$ cat config.mk
export PLATFORM = ihp-sg13g2
export DESIGN_NAME = sort_job_sched_flat
export DESIGN_NICKNAME = d
export VERILOG_FILES = /design/src/rtl/sort_job_sched_if.sv /design/src/rtl/sort_job_sched.sv /design/src/flat_wrapper.sv
export SDC_FILE = /design/constraint.sdc
export NUM_CORES = 1
export LEC_CHECK = 0
export ABC_AREA = 1
export BUFFER_PORTS_ARGS = -buffer_cell sg13g2_buf_2
export CAP_MARGIN = 20
export CORE_MARGIN = 30
export CORE_UTILIZATION = 30
export DETAILED_ROUTE_END_ITERATION = 8
export PLACE_DENSITY_LB_ADDON = 0.25
export RECOVER_POWER = 100
export SLEW_MARGIN = 20
export SYNTH_ARGS = -nofsm -noshare
export SYNTH_HDL_FRONTEND = slang
export SYNTH_SLANG_ARGS = --single-unit
$ cat constraint.sdc
create_clock -name clk -period 1 [get_ports clk]
set_input_delay 0 -clock clk [delete_from_list [all_inputs] [get_ports clk]]
set_output_delay 0 -clock clk [all_outputs]
set_load 0.05 [all_outputs]
$ cat src/rtl/sort_job_sched_if.sv
// ---------------------------------------------------------------------------
// sort_job_sched_if
//   Plain valid/ready word stream used on both sides of the job scheduler.
//   master : produces valid/data, consumes ready
//   slave  : consumes valid/data, produces ready
//   A word transfers on a rising clock edge where valid & ready are both 1.
// ---------------------------------------------------------------------------
interface sort_job_sched_if #(
  parameter int DATA_W = 8
);
  logic              valid;
  logic              ready;
  logic [DATA_W-1:0] data;

  modport master (output valid, output data, input ready);
  modport slave  (input valid, input data, output ready);
endinterface

$ cat src/rtl/sort_job_sched.sv
// ---------------------------------------------------------------------------
// sort_job_sched
//   Job sequencer and sole owner of the sorter's single-port row memory.
//   A job is: load NUM_ROWS words from the input stream into memory, pulse
//   sort_start, hand the memory port to the sorter until sort_done, then
//   stream the sorted rows out, ending with a one-cycle job_done pulse.
//
// Ports
//   clk, rst         clock; asynchronous active-low reset (rst == 0 resets)
//   in_if  (slave)   upstream word stream (valid/ready/data)
//   out_if (master)  sorted word stream (valid/ready/data)
//   out_last         marks row NUM_ROWS-1 on the output stream
//   busy             a job is in progress (not IDLE)
//   job_done         registered pulse, the cycle after the final output word
//   sort_*           sorter control and its view of the memory port
//   mem_*            memory port: combinational read, write at clk edge
// ---------------------------------------------------------------------------
module sort_job_sched #(
  parameter int NUM_ROWS = 16,
  parameter int ADDR_W   = $clog2(NUM_ROWS),
  parameter int DATA_W   = 8
) (
  input  logic              clk,
  input  logic              rst,
  sort_job_sched_if.slave   in_if,
  sort_job_sched_if.master  out_if,
  output logic              out_last,
  output logic              busy,
  output logic              job_done,
  output logic              sort_start,
  input  logic              sort_done,
  input  logic [ADDR_W-1:0] sort_rd_addr,
  output logic [DATA_W-1:0] sort_rd_data,
  input  logic              sort_wr_en,
  input  logic [ADDR_W-1:0] sort_wr_addr,
  input  logic [DATA_W-1:0] sort_wr_data,
  output logic [ADDR_W-1:0] mem_rd_addr,
  input  logic [DATA_W-1:0] mem_rd_data,
  output logic              mem_wr_en,
  output logic [ADDR_W-1:0] mem_wr_addr,
  output logic [DATA_W-1:0] mem_wr_data
);

  typedef enum logic [2:0] {IDLE, LOAD, KICK, SORT, UNLOAD} state_t;

  localparam logic [ADDR_W-1:0] LAST_ROW = ADDR_W'(NUM_ROWS - 1);

  state_t            state_q, state_d;
  logic [ADDR_W-1:0] row_cnt_q, row_cnt_d;
  logic              job_done_q, job_done_d;

  logic              in_ready;
  logic              out_valid;
  logic [DATA_W-1:0] out_data;

  always_ff @(posedge clk or negedge rst) begin
    if (!rst) begin
      state_q    <= IDLE;
      row_cnt_q  <= '0;
      job_done_q <= 1'b0;
    end else begin
      state_q    <= state_d;
      row_cnt_q  <= row_cnt_d;
      job_done_q <= job_done_d;
    end
  end

  always_comb begin
    state_d     = state_q;
    row_cnt_d   = row_cnt_q;
    job_done_d  = 1'b0;
    in_ready    = 1'b0;
    out_valid   = 1'b0;
    out_data    = mem_rd_data;
    out_last    = 1'b0;
    sort_start  = 1'b0;
    mem_rd_addr = row_cnt_q;
    mem_wr_en   = 1'b0;
    mem_wr_addr = row_cnt_q;
    mem_wr_data = in_if.data;

    unique case (state_q)
      IDLE, LOAD: begin
        in_ready = 1'b1;
        if (in_if.valid) begin
          mem_wr_en = 1'b1;
          // Explicit wrap so non-power-of-2 row counts work.
          if (row_cnt_q == LAST_ROW) begin
            row_cnt_d = '0;
            state_d   = KICK;
          end else begin
            row_cnt_d = row_cnt_q + 1'b1;
            state_d   = LOAD;
          end
        end
      end
      KICK: begin
        sort_start = 1'b1;
        state_d    = SORT;
      end
      SORT: begin
        // Sorter owns the memory port; its signals are isolated elsewhere.
        mem_rd_addr = sort_rd_addr;
        mem_wr_en   = sort_wr_en;
        mem_wr_addr = sort_wr_addr;
        mem_wr_data = sort_wr_data;
        if (sort_done) begin
          row_cnt_d = '0;
          state_d   = UNLOAD;
        end
      end
      UNLOAD: begin
        out_valid = 1'b1;
        out_last  = (row_cnt_q == LAST_ROW);
        if (out_if.ready) begin
          if (row_cnt_q == LAST_ROW) begin
            row_cnt_d  = '0;
            state_d    = IDLE;
            job_done_d = 1'b1;
          end else begin
            row_cnt_d = row_cnt_q + 1'b1;
          end
        end
      end
      default: state_d = IDLE;
    endcase
  end

  assign in_if.ready  = in_ready;
  assign out_if.valid = out_valid;
  assign out_if.data  = out_data;
  assign sort_rd_data = mem_rd_data;
  assign busy         = (state_q != IDLE);
  assign job_done     = job_done_q;

endmodule

$ cat src/flat_wrapper.sv
// flat-port wrapper written by rule: the top's interface ports become plain ports
module sort_job_sched_flat 
#(
  parameter int NUM_ROWS = 16,
  parameter int ADDR_W   = $clog2(NUM_ROWS),
  parameter int DATA_W   = 8
)
  (clk, rst, out_last, busy, job_done, sort_start, sort_done, sort_rd_addr, sort_rd_data, sort_wr_en, sort_wr_addr, sort_wr_data, mem_rd_addr, mem_rd_data, mem_wr_en, mem_wr_addr, mem_wr_data, in_if_valid, in_if_data, in_if_ready, out_if_valid, out_if_data, out_if_ready);
  sort_job_sched_if #(.DATA_W(DATA_W)) in_if_i ();
  sort_job_sched_if #(.DATA_W(DATA_W)) out_if_i ();
  input  logic clk;
  input  logic rst;
  output logic out_last;
  output logic busy;
  output logic job_done;
  output logic sort_start;
  input  logic sort_done;
  input  logic [ADDR_W-1:0] sort_rd_addr;
  output logic [DATA_W-1:0] sort_rd_data;
  input  logic sort_wr_en;
  input  logic [ADDR_W-1:0] sort_wr_addr;
  input  logic [DATA_W-1:0] sort_wr_data;
  output logic [ADDR_W-1:0] mem_rd_addr;
  input  logic [DATA_W-1:0] mem_rd_data;
  output logic mem_wr_en;
  output logic [ADDR_W-1:0] mem_wr_addr;
  output logic [DATA_W-1:0] mem_wr_data;
  input wire logic [$bits(in_if_i.valid)-1:0] in_if_valid;
  input wire logic [$bits(in_if_i.data)-1:0] in_if_data;
  output wire logic [$bits(in_if_i.ready)-1:0] in_if_ready;
  output wire logic [$bits(out_if_i.valid)-1:0] out_if_valid;
  output wire logic [$bits(out_if_i.data)-1:0] out_if_data;
  input wire logic [$bits(out_if_i.ready)-1:0] out_if_ready;
  assign in_if_i.valid = in_if_valid;
  assign in_if_i.data = in_if_data;
  assign in_if_ready = in_if_i.ready;
  assign out_if_valid = out_if_i.valid;
  assign out_if_data = out_if_i.data;
  assign out_if_i.ready = out_if_ready;
  sort_job_sched #(.NUM_ROWS(NUM_ROWS), .ADDR_W(ADDR_W), .DATA_W(DATA_W)) u_core (.clk(clk), .rst(rst), .in_if(in_if_i), .out_if(out_if_i), .out_last(out_last), .busy(busy), .job_done(job_done), .sort_start(sort_start), .sort_done(sort_done), .sort_rd_addr(sort_rd_addr), .sort_rd_data(sort_rd_data), .sort_wr_en(sort_wr_en), .sort_wr_addr(sort_wr_addr), .sort_wr_data(sort_wr_data), .mem_rd_addr(mem_rd_addr), .mem_rd_data(mem_rd_data), .mem_wr_en(mem_wr_en), .mem_wr_addr(mem_wr_addr), .mem_wr_data(mem_wr_data));
endmodule
# --- Yosys cells after proc, flatten, opt, wreduce, memory -nomap -nowiden ---
# Cells that the tools add are included.
classes:
  add_sub_neg: 1
  mul: 0
  div_mod_pow: 0
  magnitude_cmp: 0
  eq_ne: 9
  n_shift: 0
  muxes: 23
  n_bitwise: 0
  reduce_logical: 6
ops:
  columns: ["op", "n"]
  rows:
  - ["two-way mux 4 bit", 6]
  - ["two-way mux 3 bit", 4]
  - ["case mux 3 bit (4 select lines)", 1]
  - ["case mux 4 bit (3 select lines)", 1]
  - ["two-way mux 1 bit", 8]
  - ["two-way mux 8 bit", 1]
  - ["AND reduction 4 bit", 2]
  - ["== test 3 x 2 -> 1 bit, second input constant", 2]
  - ["!= test 2 bit, second input constant", 3]
  - ["nonzero test 3 bit", 2]
  - ["adder 4 x 1 -> 4 bit, second input constant", 1]
  - ["== test 4 bit, second input constant", 1]
  - ["== test 3 x 1 -> 1 bit, second input constant", 1]
  - ["== test 3 bit, second input constant", 1]
  - ["logical NOT 3 bit", 1]
  - ["two-way mux 2 bit", 1]
  - ["!= test 2 x 1 -> 1 bit, second input constant", 1]
  - ["case mux 1 bit (2 select lines)", 1]
  - ["OR reduction 2 bit", 1]
word_totals:
  regBits: 8
  latchBits: 0
  ramBits: 0
  romBits: 0
  out_inout_bits: 39
  wordCells: 42
  mem_count: 0

# --- Longest topological paths before layout ---
# Gate-level depths: netlist of run 1.
depth:
  ltp_word: 4
  depth_mapped: 7

# --- Worst setup path before layout of run 1 ---
# OpenSTA, ideal clock, no wires.
synth_timing:
  path_type: "reg2out"
  from: "reg u_core.state_q[0]"
  to: "out out_last"
  t_arrival_ps: 1196
  required_ps: 1000
  slack_ps: -196
  path_stages_with_launch: 6
  path_cell_list: "dfrbpq_1 nor2_1 inv_1 nor2_1 inv_1 nor2_1"
synth_via:
  elab_chain_len: 2
synth_lines:
  columns: ["element", "line", "rtl"]
  rows:
  - ["start: declaration", "sort_job_sched.sv:48", "state_t state_q, state_d;"]
  - ["start signal: assignment", "sort_job_sched.sv:62", "state_q <= state_d;"]
  - ["== test 3 bit", "sort_job_sched.sv:82", "unique case (state_q)"]
  - ["two-way mux 1 bit", "sort_job_sched.sv:82", null]
  - ["end: declaration", "flat_wrapper.sv:13", "output logic out_last;"]
# No other way between the ends.

# --- Final worst setup path of run 1 ---
layout_timing:
  from: "reg u_core.state_q[0]"
  to: "out mem_wr_data[3]"
layout_via:
  elab_chain_len: 2
layout_lines:
  columns: ["element", "line", "rtl"]
  rows:
  - ["== test 3 x 2 -> 1 bit", "sort_job_sched.sv:82", null]
  - ["two-way mux 8 bit", "sort_job_sched.sv:82", null]
  - ["end: declaration", "flat_wrapper.sv:27", "output logic [DATA_W-1:0] mem_wr_data;"]
# No other way between the ends.

==> reports/qor.txt, run 1 <==
Leading area contributor after synthesis: dfrbpq_1
Leak Pwr: 0.153 µW
I/O Buffers: 52
Die width: 126 µm
Hold buffers post-CTS: 0
Status: complete, no violations
CP Max Fanout: 8
Max-fanout violation count: 0
Place WS: -0.0208 ns
Tapcell Cnt: 0
Max VDD drop: 0.0100 V
Final Hold Viols: 0
Tmin final: 0.941 ns
WL final: 4.32 mm
Distinct cells, synth: 17
Slew HR: 90.8%
Syn_area_per_cell: 11.1 µm²
Critical Path End Type: output port
Boundary pin count: 77
Most common cell after layout, fill and taps aside: buf_2
Worst-Margin Slew: 0.231 ns
Worst Path Arrival: 0.94 ns
Fmax: 1060 MHz
Routed WL per cell: 25.6 µm
Final Cycle Share: 94.1%
Hold WS: 0.0000703 ns
Cell Area, Placed: 1740 µm²
Finished Cell Area: 1930 µm²
Area fraction of the dominant cell type after synthesis: 29.6%
Final ANT Viol Nets: 0
Main area contributors after synthesis: dfrbpq_1, nand2_1, mux2_1
Metal2 Wirelength: 2.53 mm
Die height: 126 µm
Starting density of the core: 31.3%
FP Rows: 17
Setup crit start kind: register
Placed insts: 162
Area Growth Syn to Fin: 45.6%
Post-Syn Nets: 157
Number of global-route vias before repair: 830
Filler cells: 282
Number of max-cap violations: 0
Flops & latches, synth: 8
Crit Path Category: reg -> out
GPL Wtd Cong: 0.568
DRC viols: 0
Global-route wire length before repair: 6.08 mm
Area of the multi-input gates: 744 µm²
Non-filler cells, final: 169
Max Slew Vio Count: 0
Vias/cell: 4.95
Post-synthesis sequential area ratio: 29.6%
RSZ-0062 raised after global routing: yes
Synthesized area: 1320 µm²
DP HPWL: 3.85 mm
Clock transition at path regs: 0.04 ns
Hold Path Class: in -> out
Die area: 16000 µm²
Power Dens Cells: 940 nW/µm²
Total grt overflow: 0
Layout cell share with drive strength beyond 1: 43.2%
Detailed-routed wire length on Metal4: 136 µm
DRT Pass-1 Iters: 4
CTS HTree Levels: 1
Gate Count Post-Synth: 119
Setup slack after layout: 0.0589 ns
Clock Skews: 0.000989 ns
Initial DRC count: 25
TNS Setup: 0 ns
CTS tree: done
Initial antenna violation count: 0
CTS Root Cell: buf_2
Antenna diode count: 0
Skew-Pair Late Insertion Delay: 0.15 ns
Sink Count: 8
DR vias: 837
Final setup viols: 0
Gr usage total: 3.68%
Nets: 209
FF+latch area: 394 µm²
Largest net degree at the start of global routing: 9
Max layer used: Metal4
Total CTS buffers: 3
Commonest non-fill, non-tap cells in the layout: buf_2, nand2_1, inv_1
Yosys warnings: 1
Metal3 Wirelength: 1.65 mm
Core outline area: 4230 µm²
Required time of the critical path: 1.00 ns
Max clock buf depth: 2
final timing paths:
kind                                startpoint                  end  slack, ns  cells past startpoint
max                          u_core.state_q[0]       mem_wr_data[3]       0.06                      6
min                             mem_rd_data[5]      sort_rd_data[5]    0.00007                      0
max reg2reg                u_core.row_cnt_q[0]    u_core.state_q[1]       0.08                      7
min reg2reg                u_core.row_cnt_q[0]  u_core.row_cnt_q[0]       0.33                      2
max in group asynchronous                  rst    u_core.state_q[1]       0.78                      1
min in group asynchronous                  rst    u_core.state_q[2]       0.20                      1
timing repair:
| item | CTS | global route |
|---|---|---|
| pin swaps | 1 | 1 |
| setup buffers | 1 | 3 |
| endpoints found under the hold margin | 0 | 0 |
| gates cloned | 0 | 0 |
| endpoints found under the setup margin | 15 | 24 |
| resized for setup | 5 | 21 |
cell families after synthesis:
kind of cell / count (synthesis) / share of synthesized area (%)
AO/OA/AOI/OAI: 12 / 8.22
buffers and inverters: 37 / 17.8
flip-flops: 8 / 29.6
multiplexers: 8 / 11.0
AND/OR/NAND/NOR: 54 / 33.4
report_power, final:
| group | total (µW) | internal, µW | switching [µW] |
|---|---|---|---|
| Clock | 120 | 59.1 | 60.6 |
| Combinational | 1080 | 399 | 683 |
| Sequential | 612 | 564 | 47.2 |
| Total | 1810 | 1020 | 791 |
cells in the mapped netlist (all sizes together):
| cell type | number |
|---|---|
| nand3 | 3 |
| mux2 | 8 |
| dfrbpq | 8 |
| nor3 | 6 |
| a21oi | 3 |
| inv | 20 |
| nor2 | 9 |
| nor2b | 3 |
| nand2 | 31 |
| buf | 17 |
| o21ai | 9 |
| nand2b | 2 |
area by class of cell:
cell class                 instances  area share, %
sequential                         8           20.4
clock buffer                       3           1.41
timing repair buffer              64           33.7
multi-input combinational         74           38.6
inverter                          20           5.93
worst max-delay path, cell delays in order, from the launching register on:
cell and delay (ns):
dfrbpq_1 0.19, nand2_2 0.05, nor2_2 0.08, buf_8 0.09, buf_8 0.08, mux2_1 0.16
buf_2 0.14
flip-flops by register name, indices dropped and copies added, names as in the netlist:
name,cells
u_core.state_q,3
u_core.job_done,1
u_core.row_cnt_q,4
metrics by stage:
step / total power [µW] / utilization [%]
2_1_floorplan: 1350 / -
3_3_place_gp: 1590 / 41.3
3_5_place_dp: 1600 / 41.3
4_1_cts: 1740 / 42.6
5_1_grt: 1910 / 45.6
6_report: 1810 / 45.6
layer usage:
layer,vias to the layer above,track usage (%)
Metal4,0,0.0871
Metal1,458,-
Metal3,17,5.47
Metal2,362,9.61
Metal5,-,0
Power figures use the tool's default switching activity.
==> run 2, diff against run 1 <==
--- a/config.mk
+++ b/config.mk
@@ -11,6 +11,7 @@
 export CORE_MARGIN = 30
 export CORE_UTILIZATION = 30
 export DETAILED_ROUTE_END_ITERATION = 8
+export MAX_ROUTING_LAYER = Metal4
 export PLACE_DENSITY_LB_ADDON = 0.25
 export RECOVER_POWER = 100
 export SLEW_MARGIN = 20
==> constraint.sdc (replaced) <==
create_clock -name clk -period 1.1 [get_ports clk]
set_input_delay 0 -clock clk [delete_from_list [all_inputs] [get_ports clk]]
set_output_delay 0 -clock clk [all_outputs]
set_load 0.05 [all_outputs]
==> run 2 against run 1 <==
Utilization down 4.0 points; combinational power is 21% lower; sequential power is 5.2% lower; clock power decreased by 6%; register-to-register slack improved by 0.02 ns; routed wire length decreased by 2.4%; final area fell by 8.8%; first-iteration DRC count up 36%; cell count is 3.6% lower; worst setup slack improved by 0.011 ns; critical path depth shrank 1; largest cell class unchanged; largest power group unchanged.
==> reports/qor.txt, run 2 (synthesis results as in run 1) <==
Critical path origin: u_core.state_q[0]
Switching power: 695 µW (-12%)
Critical Path End Type: output port
GPL Wtd Cong: 0.719 (+27%)
Core outline area: 4230 µm² (unchanged)
Worst-Margin Slew: 0.240 ns (+0.00905 ns)
Reg2Reg Depth: 8 (+1)
Max layer used: Metal4
Sink Count: 8 (unchanged)
Filler cells: 285 (+1.1%)
Layout cell share with drive strength beyond 1: 36.8% (-6.4 points)
Starting density of the core: 31.3% (unchanged)
Max-fanout violation count: 0 (unchanged)
Final Cycle Share: 93.6%
Worst setup path endpoint: mem_wr_data[6]
Vias/cell: 4.86 (-1.9%)
Total grt overflow: 0 (unchanged)
Metal2 Wirelength: 2.61 mm (+2.8%)
Required time of the critical path: 1.10 ns (+0.10 ns)
CTS Root Cell: buf_2
P_int: 848 µW (-17%)
DRT Pass-1 Iters: 4 (unchanged)
Die area: 16000 µm² (unchanged)
Skew-Pair Late Insertion Delay: 0.15 ns (about the same)
FP Rows: 17 (unchanged)
DR vias: 792 (-5.4%)
Detailed-routed wire length on Metal4: 7 µm (-95%)
Clock Skews: 0.000190 ns (-0.000800 ns)
Reg2reg start: u_core.state_q[0]
Total CTS buffers: 3 (unchanged)
Max clock buf depth: 2 (unchanged)
Area Growth Syn to Fin: 32.7%
Number of flip-flops under the largest register name: 4 (unchanged)
Non-filler cells, final: 163 (-3.6%)
Max VDD drop: 0.00338 V (-66%)
Metal3 Wirelength: 1.60 mm (-2.8%)
CP Max Fanout: 7 (-1)
Comb power frac: 55.1% (-4.6 points)
Die width: 126 µm (unchanged)
Final Util: 41.6% (-4.0 points)
DRC viols: 0 (unchanged)
Final ANT Viol Nets: 0 (unchanged)
Reg2Reg Capture Point: u_core.row_cnt_q[1]
Largest net degree at the start of global routing: 9 (unchanged)
Max Slew Vio Count: 0 (unchanged)
Initial antenna violation count: 0 (unchanged)
Commonest non-fill, non-tap cells in the layout: buf_2, nand2_1, inv_1
Nets: 203 (-2.9%)
Clock transition at path regs: 0.05 ns (about the same)
Worst Hold Launch: mem_rd_data[3]
RSZ-0062 raised after global routing: yes
Hold buffers post-CTS: 0 (unchanged)
Crit Path Category: reg -> out
Slew HR: 90.4% (-0.36 points)
Status: complete, no violations
Fmax: 971 MHz
Global-route wire length before repair: 6.14 mm (+1.1%)
Reg power frac: 37.6% (+3.9 points)
FF-to-FF setup slack: 0.10 ns (+0.02 ns)
Setup crit start kind: register
Net Sw Frac: 45.0% (+1.4 points)
Power Dens Cells: 878 nW/µm² (-6.7%)
Most common cell after layout, fill and taps aside: buf_2
Tapcell Cnt: 0 (unchanged)
Number of max-cap violations: 0 (unchanged)
Final Hold Viols: 0 (unchanged)
I/O Buffers: 52 (unchanged)
WL final: 4.22 mm (-2.4%)
Leak Pwr: 0.161 µW (+5.1%)
Hold Path Class: in -> out
Tmin final: 1.03 ns
CTS HTree Levels: 1 (unchanged)
CTS tree: done
Initial DRC count: 34 (+36%)
Final setup viols: 0 (unchanged)
Boundary pin count: 77 (unchanged)
Placed insts: 157 (-3.1%)
Number of global-route vias before repair: 828 (-0.24%)
Largest reg by FF count: u_core.row_cnt_q
Gr usage total: 5.07% (+1.4 points)
Routed WL per cell: 25.9 µm (+1.2%)
Die height: 126 µm (unchanged)
DP HPWL: 3.79 mm (-1.6%)
Worst Path Arrival: 1.03 ns (+0.09 ns)
Clk pwr share: 7.3% (+0.7 points)
Antenna diode count: 0 (unchanged)
-- run 2: through the flow --
| stage | power (µW) | instance area (µm²) | worst slack, ns | hold WS (ns) | setup TNS (ns) |
|---|---|---|---|---|---|
| after floorplan | 1230 | 1330 | -0.0505 | 0.0970 | -0.147 |
| after global placement | 1420 | 1700 | 0.102 | 0.000329 | 0 |
| after detailed placement | 1430 | 1700 | 0.107 | 0.000329 | 0 |
| after CTS | 1550 | 1730 | 0.0000725 | 0.000329 | 0 |
| after global routing | 1650 | 1760 | -0.00958 | 0.000604 | -0.00958 |
| final | 1540 | 1760 | 0.0701 | 0.0000690 | 0 |
-- run 2: worst max-delay path, stage by stage (launching register included) --
cell      delay (ns)
dfrbpq_2        0.22
nand2_2         0.06
nor2_2          0.13
buf_4           0.16
mux2_1          0.17
buf_2           0.14
-- run 2: worst min-delay path by stage --
stage / endpoint / slack, ns / depth (start not counted)
after floorplan: u_core.job_done / 0.1 / 0
after global placement: sort_rd_data[0] / 0.0003 / 0
after detailed placement: sort_rd_data[0] / 0.0003 / 0
after CTS: sort_rd_data[0] / 0.0003 / 0
after global routing: sort_rd_data[0] / 0.0006 / 0
final: sort_rd_data[3] / 0.00007 / 0
-- run 2: timing repair --
item                                    4_1_cts  5_1_grt
pin swaps                                     0        1
gates resized for setup                       3        7
endpoints found under the setup margin       11       15
setup buffers                                 0        3
-- run 2: area by class of cell --
class | instances | area [µm²] | area share (%)
multi-input combinational | 74 | 695 | 39.5
timing repair buffer | 58 | 530 | 30.1
sequential | 8 | 396 | 22.5
inverter | 20 | 111 | 6.30
clock buffer | 3 | 27.2 | 1.55
-- run 2: metal layers --
layer / vias to the layer above / GRT usage, %
Metal5: - / -
Metal1: 446 / -
Metal4: 0 / 0
Metal2: 344 / 9.88
Metal3: 2 / 5.27
-- run 2: power by group through the flow --
stage          Clock, µW  Sequential [µW]  Combinational, µW
3_5_place_dp           0              585                850
6_report             113              580                850
2_1_floorplan          0              559                667
3_3_place_gp           0              582                840
4_1_cts              119              581                853
5_1_grt              132              593                923
